--- src/rtl/sys_pkg.sv ---
// Shared definitions for the PE operand feeder: default widths, job-counter width
// and the feeder state encoding.
package sys_pkg;

  localparam int DW_DEF = 16;
  localparam int LW_DEF = 8;
  localparam int CW_DEF = 16;
  // Wide enough for N*K pairs with the largest K (2**LW) and N (2**CW - 1).
  localparam int JW_DEF = CW_DEF + LW_DEF;

  typedef enum logic [2:0] {
    ST_IDLE   = 3'd0,
    ST_START  = 3'd1,
    ST_STREAM = 3'd2,
    ST_WAIT   = 3'd3,
    ST_DONE   = 3'd4
  } feeder_state_e;

endpackage

--- src/rtl/pe_feeder_if.sv ---
// Operand link between the feeder (master) and a PE's afifo/bfifo and control inputs.
interface pe_feeder_if #(
    parameter int DW = 16,
    parameter int LW = 8
) ();

    logic [DW-1:0] a_in;
    logic [DW-1:0] b_in;
    logic          awe;
    logic          bwe;
    logic          ais;
    logic          bis;
    logic          start;
    logic [LW-1:0] max_cntr;
    logic          aff;
    logic          bff;
    logic          se;

    modport master (
        output a_in, b_in, awe, bwe, ais, bis, start, max_cntr,
        input  aff, bff, se
    );

    modport slave (
        input  a_in, b_in, awe, bwe, ais, bis, start, max_cntr,
        output aff, bff, se
    );

endinterface

--- src/rtl/pe_feed_cnt.sv ---
// Loadable down-counter with zero flag; a load wins over a decrement.
module pe_feed_cnt #(
    parameter int W = 24
) (
    input  logic         clk,
    input  logic         rst_n,
    input  logic         load,
    input  logic [W-1:0] load_val,
    input  logic         dec,
    output logic [W-1:0] count,
    output logic         zero
);

    // NOTE: sequential state is assigned with <= so every flop samples pre-edge values.
    always_ff @(posedge clk or negedge rst_n) begin
        if (!rst_n) begin
            count <= '0;
        end else if (load) begin
            count <= load_val;
        end else if (dec && (count != '0)) begin
            count <= count - W'(1);
        end
    end

    assign zero = (count == '0);

endmodule

--- src/rtl/pe_feeder.sv ---
// Transmit side of the PE operand interface: accepts one job, streams N*K paired
// A/B words into the PE FIFOs, then waits for N sum-end pulses before signalling done.
module pe_feeder
    import sys_pkg::*;
#(
    parameter int DW = DW_DEF,
    parameter int LW = LW_DEF,
    parameter int CW = CW_DEF
) (
    input  logic          clk,
    input  logic          rst_n,
    input  logic          cmd_valid,
    output logic          cmd_ready,
    input  logic [LW-1:0] cmd_len,
    input  logic [CW-1:0] cmd_cnt,
    input  logic          a_src_valid,
    input  logic [DW-1:0] a_src_data,
    output logic          a_src_ready,
    input  logic          b_src_valid,
    input  logic [DW-1:0] b_src_data,
    output logic          b_src_ready,
    input  logic          halt,
    output logic          busy,
    output logic          done,
    pe_feeder_if.master   pe
);

    localparam int JW = CW + LW;

    feeder_state_e state_q, state_d;
    logic [LW-1:0] len_q;
    logic [CW-1:0] cnt_q;
    logic [CW-1:0] se_cnt_q, se_cnt_d;
    logic          halt_q;
    logic          ready_q;
    logic          accept;
    logic          push;
    logic          se_live;
    logic [JW-1:0] job_pairs;
    logic [JW-1:0] pairs_left;
    logic          pairs_zero;

    assign cmd_ready = ready_q && (state_q == ST_IDLE);
    assign accept    = cmd_valid && cmd_ready;
    assign job_pairs = JW'(cmd_cnt) * (JW'(cmd_len) + JW'(1));

    // Both FIFOs are written together or not at all, so A/B pairing can never slip.
    assign push = (state_q == ST_STREAM) && a_src_valid && b_src_valid &&
                  !pe.aff && !pe.bff && !halt_q && !pairs_zero;

    assign se_live  = pe.se && (state_q inside {ST_START, ST_STREAM, ST_WAIT});
    assign se_cnt_d = (se_live && (se_cnt_q != cnt_q)) ? se_cnt_q + CW'(1) : se_cnt_q;

    pe_feed_cnt #(.W(JW)) u_pairs (
        .clk      (clk),
        .rst_n    (rst_n),
        .load     (accept),
        .load_val (job_pairs),
        .dec      (push),
        .count    (pairs_left),
        .zero     (pairs_zero)
    );

    // NOTE: state_d gets a default before the case so no path leaves it unassigned (no latch).
    always_comb begin
        state_d = state_q;
        unique case (state_q)
            ST_IDLE:   if (accept) state_d = (cmd_cnt == '0) ? ST_DONE : ST_START;
            ST_START:  state_d = ST_STREAM;
            ST_STREAM: if (push && (pairs_left == JW'(1))) state_d = ST_WAIT;
            // Looks at the post-increment count so done follows the last se by one cycle.
            ST_WAIT:   if (se_cnt_d == cnt_q) state_d = ST_DONE;
            ST_DONE:   state_d = ST_IDLE;
            default:   state_d = ST_IDLE;
        endcase
    end

    always_ff @(posedge clk or negedge rst_n) begin
        if (!rst_n) begin
            state_q  <= ST_IDLE;
            len_q    <= '0;
            cnt_q    <= '0;
            se_cnt_q <= '0;
            halt_q   <= 1'b0;
            ready_q  <= 1'b0;
        end else begin
            state_q <= state_d;
            halt_q  <= halt;
            ready_q <= 1'b1;
            if (accept) begin
                len_q    <= cmd_len;
                cnt_q    <= cmd_cnt;
                se_cnt_q <= '0;
            end else begin
                se_cnt_q <= se_cnt_d;
            end
        end
    end

    assign a_src_ready  = push;
    assign b_src_ready  = push;
    assign pe.awe       = push;
    assign pe.bwe       = push;
    assign pe.a_in      = push ? a_src_data : '0;
    assign pe.b_in      = push ? b_src_data : '0;
    assign pe.ais       = halt_q && (state_q != ST_IDLE);
    assign pe.bis       = halt_q && (state_q != ST_IDLE);
    assign pe.start     = (state_q == ST_START);
    assign pe.max_cntr  = len_q;
    assign busy         = (state_q != ST_IDLE);
    assign done         = (state_q == ST_DONE);

endmodule

--- src/flat_wrapper.sv ---
// flat-port wrapper written by rule: the top's interface ports become plain ports
module pe_feeder_flat import sys_pkg::*;
#(
    parameter int DW = DW_DEF,
    parameter int LW = LW_DEF,
    parameter int CW = CW_DEF
)
  (clk, rst_n, cmd_valid, cmd_ready, cmd_len, cmd_cnt, a_src_valid, a_src_data, a_src_ready, b_src_valid, b_src_data, b_src_ready, halt, busy, done, pe_a_in, pe_b_in, pe_awe, pe_bwe, pe_ais, pe_bis, pe_start, pe_max_cntr, pe_aff, pe_bff, pe_se);
  pe_feeder_if #(.DW(DW), .LW(LW)) pe_i ();
  input  logic clk;
  input  logic rst_n;
  input  logic cmd_valid;
  output logic cmd_ready;
  input  logic [LW-1:0] cmd_len;
  input  logic [CW-1:0] cmd_cnt;
  input  logic a_src_valid;
  input  logic [DW-1:0] a_src_data;
  output logic a_src_ready;
  input  logic b_src_valid;
  input  logic [DW-1:0] b_src_data;
  output logic b_src_ready;
  input  logic halt;
  output logic busy;
  output logic done;
  output wire logic [$bits(pe_i.a_in)-1:0] pe_a_in;
  output wire logic [$bits(pe_i.b_in)-1:0] pe_b_in;
  output wire logic [$bits(pe_i.awe)-1:0] pe_awe;
  output wire logic [$bits(pe_i.bwe)-1:0] pe_bwe;
  output wire logic [$bits(pe_i.ais)-1:0] pe_ais;
  output wire logic [$bits(pe_i.bis)-1:0] pe_bis;
  output wire logic [$bits(pe_i.start)-1:0] pe_start;
  output wire logic [$bits(pe_i.max_cntr)-1:0] pe_max_cntr;
  input wire logic [$bits(pe_i.aff)-1:0] pe_aff;
  input wire logic [$bits(pe_i.bff)-1:0] pe_bff;
  input wire logic [$bits(pe_i.se)-1:0] pe_se;
  assign pe_a_in = pe_i.a_in;
  assign pe_b_in = pe_i.b_in;
  assign pe_awe = pe_i.awe;
  assign pe_bwe = pe_i.bwe;
  assign pe_ais = pe_i.ais;
  assign pe_bis = pe_i.bis;
  assign pe_start = pe_i.start;
  assign pe_max_cntr = pe_i.max_cntr;
  assign pe_i.aff = pe_aff;
  assign pe_i.bff = pe_bff;
  assign pe_i.se = pe_se;
  pe_feeder #(.DW(DW), .LW(LW), .CW(CW)) u_core (.clk(clk), .rst_n(rst_n), .cmd_valid(cmd_valid), .cmd_ready(cmd_ready), .cmd_len(cmd_len), .cmd_cnt(cmd_cnt), .a_src_valid(a_src_valid), .a_src_data(a_src_data), .a_src_ready(a_src_ready), .b_src_valid(b_src_valid), .b_src_data(b_src_data), .b_src_ready(b_src_ready), .halt(halt), .busy(busy), .done(done), .pe(pe_i));
endmodule
--- config.mk ---
export PLATFORM = asap7
export DESIGN_NAME = pe_feeder_flat
export DESIGN_NICKNAME = d
export VERILOG_FILES = /design/src/rtl/sys_pkg.sv /design/src/rtl/pe_feeder_if.sv /design/src/rtl/pe_feed_cnt.sv /design/src/rtl/pe_feeder.sv /design/src/flat_wrapper.sv
export SDC_FILE = /design/constraint.sdc
export NUM_CORES = 1
export LEC_CHECK = 0
export BUFFER_PORTS_ARGS = -buffer_cell BUFx4_ASAP7_75t_R
export CAP_MARGIN = 20
export CORE_MARGIN = 1.2
export CORE_UTILIZATION = 55
export CORNER = WC
export DETAILED_ROUTE_END_ITERATION = 10
export GPL_ROUTABILITY_DRIVEN = 0
export PLACE_DENSITY = 0.91
export SLEW_MARGIN = 20
export SYNTH_ARGS = -nofsm -noshare
export SYNTH_HDL_FRONTEND = slang
export SYNTH_SLANG_ARGS = --single-unit
--- constraint.sdc ---
# times in ps, capacitances in fF
create_clock -name clk -period 1500 [get_ports clk]
set_input_delay 300 -clock clk [delete_from_list [all_inputs] [get_ports clk]]
set_output_delay 300 -clock clk [all_outputs]
set_load 1 [all_outputs]
---- Word-level counts from Yosys, hierarchy flattened ----
Cells that the tools add are included.
word-level totals
  word-level logic and storage cells ...... 57
  input port bits ......................... 65
  flip-flop bits (word level) ............. 69
  output and inout port bits .............. 50
operators by class
  add/subtract/negate cells ............... 3
  equal/unequal tests ..................... 10
  reductions and logical operators ........ 25
  multiply operators ...................... 1
  muxes and demuxes ....................... 11
operators with widths
  kind                     count
  $mux W16                 4
  $mux W24                 2
  $eq A24 B1 Y1 const B    1
  $logic_not A24 Y1        1
  $mul A16 B24 Y24         1
  $reduce_bool A24 Y1      1
  $sub A24 B1 Y24 const B  1
  $add A16 B1 Y16 const B  1
  $eq A16 B16 Y1           1
  $logic_not A16 Y1        1
  $ne A16 B16 Y1           1
  $logic_and A1 B1 Y1      13
  $mux W3                  4
  $pmux W3 S4              1
  $add A8 B1 Y9 const B    1
  $eq A3 B2 Y1 const B     2
  $reduce_bool A3 Y1       2
  $logic_not A1 Y1         4
  $ne A2 B2 Y1 const B     2
  $eq A3 B1 Y1 const B     1
  $eq A3 B3 Y1 const B     1
  $logic_not A3 Y1         1
  $reduce_and A3 Y1        1
  $ne A2 B1 Y1 const B     1
  $reduce_bool A2 Y1       1

---- Longest topological paths before layout ----
  depth after elaboration ................. 10
  depth in mapped cells ................... 24

---- By module ----
Synthesis repeated with hierarchy kept, for this count alone.
second synthesis, totals
  cells, all modules ...................... 1243
  area total of the unflattened synthesis .. 144.881 µm²
by module, submodules not included
  module       times used  seq. area each (µm²)  area each (µm²)  cells an instance
  pe_feeder    1           17.059                118.827          1042
  pe_feed_cnt  1           9.098                 26.054           201

---- Least setup slack after synthesis ----
OpenSTA, ideal clock, no wires.
  kind .................................... in2reg
  start ................................... input cmd_len[2]
  end ..................................... register u_core.u_pairs.count[22]
  setup slack ............................. 10.4 ps
  arrival ................................. 1454.8 ps
  cell stages on the path ................. 22
  setup time .............................. 34.8 ps
  cells stage by stage .................... AND5x1 > AND3x1 > BUFx2 > BUFx2 > OAI21x1 > AO21x1 > AO222x2 > FAx1 > INVx1 > FAx1 > INVx1 > FAx1 > OA211x2 > AO21x1 > OR5x1 > AND5x1 > OA22x2 > OA31x2 > AO21x1 > AOI211x1 > OA31x2 > OA31x2
between the ends
  longest elaborated chain between the ends .. 3
RTL lines
  what                  RTL line            text
  start, declared       flat_wrapper.sv:14  input logic [LW-1:0] cmd_len;
  $add A8 B1 Y9         pe_feeder.sv:45     assign job_pairs = JW'(cmd_cnt) * (JW'(cmd_len) + JW'(1));
  $mul A16 B24 Y24      pe_feeder.sv:45
  $mux W24              pe_feed_cnt.sv:18   end else if (load) begin
  end signal, assigned  pe_feed_cnt.sv:19   count <= load_val;
  end signal, assigned  pe_feed_cnt.sv:21   count <= count - W'(1);
  end, declared         pe_feed_cnt.sv:10   output logic [W-1:0] count,
No other way between the ends.
A chain may end at the register's enable or synchronous reset.

---- Final worst setup path ----
  start ................................... input cmd_len[1]
  end ..................................... register u_core.u_pairs.count[21]
The elaborated chain is that of the path after synthesis.

==> flow_summary.ini <==
[synthesis]
ys.flop_type = DFFASRHQNx1
synthTopCellsByArea = DFFASRHQNx1, FAx1, AND2x2
synth_top_area_share_pct = 19.62
yosysTopAreaCell = DFFASRHQNx1
syn_area_sq_um = 133.3
synth_cells = 1105
ys.warnings.count = 1
synth.yosys.seq_area_share_pct = 19.62
ys_ff_latch = 69
synth_cell_types = 42
synth_area_per_cell_sq_um = 0.1207
synthArstFlopShare_pct = 100.0

[sta]
relSlewSlack_pct = 33.63
hold_viol_final = 0
post-route-min-period_ps = 1457
finalCritPeriodShare_pct = 97.13
final-setup-viol-count = 0
slew_viol_final = 0
worst_pin_slew_ps = 212.4
rsz0062_at_grt = false
clock_skew_ps = 7.601
timing.fmax_mhz = 686.4
setup_slack_ps = 43.12

[clocking]
cts.clk_slew.worst_paths_ps = 34
cts.sinks = 69
post_cts_resize_count = 0
cts_tree = done
numCtsBuffers = 9
ctsHoldBuffers = 0
clk_path_buf_depth = 2
post-cts-setup-buffer-count = 0
insertion_delay_ps = 95
htreeDepth = 3
clockRootBuffer = BUFx4

[global_route]
grt_pass1_vias = 9707
grt_pass1_wl_um = 4538
grt_max_degree = 70
gr-total-overflow = 0
grt_usage_pct = 10.48

[worst_setup_path]
cp_common_cell = FAx1
crit_arrival_ps = 1522
cpPeakStageDelay_ps = 176
crit_type = input port to register
regToRegSetupSlack_ps = 710
cp-end-kind = register
crit_chain = BUFx4 > AND5x1 > BUFx3 > XOR2x2 > BUFx6f > AND2x2 > FAx1 > INVx1 > FAx1 > INVx1 > FAx1 > INVx1 > FAx1 > AND2x2 > OA221x2 > OR5x1 > AO32x1 > AND4x1 > OR3x1 > OA221x2 > OA31x2 > XNOR2x2 > OA21x2
critPathLaunchType = input port
path_max_fanout = 7
cp.required_ps = 1565
slowest_stage = FAx1

[drt]
wl_m3_um = 1481
vias = 10191
drc = 0
drtAntennaViolNets = 0
wl_m4_um = 357
wire_per_inst_um = 1.987
routed_wl_um = 2772
first_pass_iters = 4
drt_iter0_markers = 323
drt-vias-per-instance = 7.305
wl_m2_um = 870

[layout]
areaGrowthSynthToFinish_pct = 14.12
drive_above_1_share_pct = 40.91
mostFrequentLayoutCells = INVx1, AND2x2, BUFx4, AO21x1, FAx1
finish.net_count = 1422
diodes = 0
n_fill_cell = 1069
instances_no_fill = 1395
layout_commonest_cell = INVx1

[placement]
dp_hpwl_um = 2221
dp_slack_ps = -54.08
dp_cells = 1375
io_buffers = 114

[floorplanning]
die_width_um = 17.97
start_util_pct = 55.90
die_h_um = 17.97
core_sq_um = 238.5
io-pin-count = 115
fp-row-count = 57
die_area_sq_um = 322.9

[pwr]
ir_drop_mv = 1.584
power_density_nw_per_um2 = 2962
leakage_nw = 1661

[worst_hold_path]
hp-class = register to register

[flow_run]
cap_viol_max_count = 0

[status]
status = finished clean
==> routing by layer <==
metal	GRT usage, %	up-vias	share of wire [%]
M1	-	3707	-
M4	2.383	77	13
M5	1.704	0	2.3
M6	0	0	0
M2	23.68	5628	31
M7	0	-	0
M3	22.89	779	53
==> cell families after synthesis <==
| logic type | share of synthesized area, % |
|---|---|
| AOI/OAI and AO/OA | 17.52 |
| xor gates and xnor gates | 13.91 |
| adders and majority gates | 13.78 |
| buffers and inverters | 9.743 |
| DFF | 19.62 |
| other | 0.03280 |
| and+or+nand+nor | 25.40 |
==> sequential cells by signal (all words and copies together), names as in the netlist <==
name / count
u_core.cnt_q: 16
u_core.halt_q: 1
u_core.pe.max_cntr: 8
u_core.ready_q: 1
u_core.se_cnt_q: 16
u_core.state_q: 3
u_core.u_pairs.count: 24
==> metrics by stage <==
step / hold WS, ps / TNS, ps / total power (W) / util (%) / instance area, sq um
finish: 93.22 / 0 / 0.0004507 / 63.79 / 152.2
global route: 97.12 / 0 / 0.0004677 / 63.79 / 152.2
CTS: 92.99 / 0 / 0.0004476 / 63.46 / 151.4
detailed placement: 93.37 / -235.2 / 0.0004154 / 62.67 / 149.5
global placement: 92.53 / -85.28 / 0.0004096 / 62.67 / 149.5
floorplan: 89.23 / 0 / 0.0003728 / - / 136.4
==> where the power goes <==
| group | total, W | switching [W] | leakage, nW | internal (W) |
|---|---|---|---|---|
| sequential | 0.0000855 | 0.0000196 | 158 | 0.0000657 |
| clock | 0.0000324 | 0.0000155 | 32.4 | 0.0000168 |
| combinational | 0.000333 | 0.000146 | 1470 | 0.000186 |
| total | 0.000451 | 0.000181 | 1660 | 0.000268 |
==> final timing paths <==
check / from / to / cells after the start
worst max register to register: u_core.se_cnt_q[12] / u_core.state_q[0] / 10
min in group asynchronous: rst_n / u_core.state_q[2] / 1
max in group asynchronous: rst_n / u_core.u_pairs.count[21] / 2
worst min register to register: u_core.u_pairs.count[4] / u_core.u_pairs.count[4] / 1
worst min-delay path: u_core.u_pairs.count[4] / u_core.u_pairs.count[4] / 1
worst max-delay path: cmd_len[1] / u_core.u_pairs.count[21] / 23
==> area by class of cell <==
type                    instances  area (sq um)  share of cell area, %
multi-input cells             787         94.14                  61.87
inverters                     178         7.786                  5.117
flip-flops and latches         69         26.16                  17.19
well taps                     114         3.324                  2.185
repair buffers                161         15.80                  10.39
tie cells                      70         3.062                  2.012
clock inverters                 2        0.1604                 0.1054
clock buffers                  14         1.720                  1.131
==> synth_stat cells (3+ instances only) <==
master       count
NAND2x1         31
NAND3x1          5
AOI21x1         10
OR3x1           20
AO222x2          3
AO21x1          91
XNOR2x2         79
FAx1            81
DFFASRHQNx1     69
MAJx2           14
OA221x2          3
OA31x2           5
AND5x1          11
BUFx2           67
OR4x1           10
AO32x1          20
AND4x1          16
XOR2x2          29
NOR2x1          23
AND2x2         151
AOI211x1         5
OA22x2           4
OAI21x1         13
OR2x2           18
INVx1          178
AO22x1           4
AND3x1          73
OA211x2         10
OR5x1           10
OA21x2          27
XNOR2x1          7
AO221x1          3
==> worst max-delay path: cells and delay by family <==
family / cells / cell delay, ps
adder cells (fa/ha/maj): 4 / 371
AND/OR/NAND/NOR: 6 / 324
AO/OA/AOI/OAI: 5 / 232
buffers and inverters: 6 / 196
XOR/XNOR: 2 / 96
Note: power is estimated with default switching activity, not from simulation.
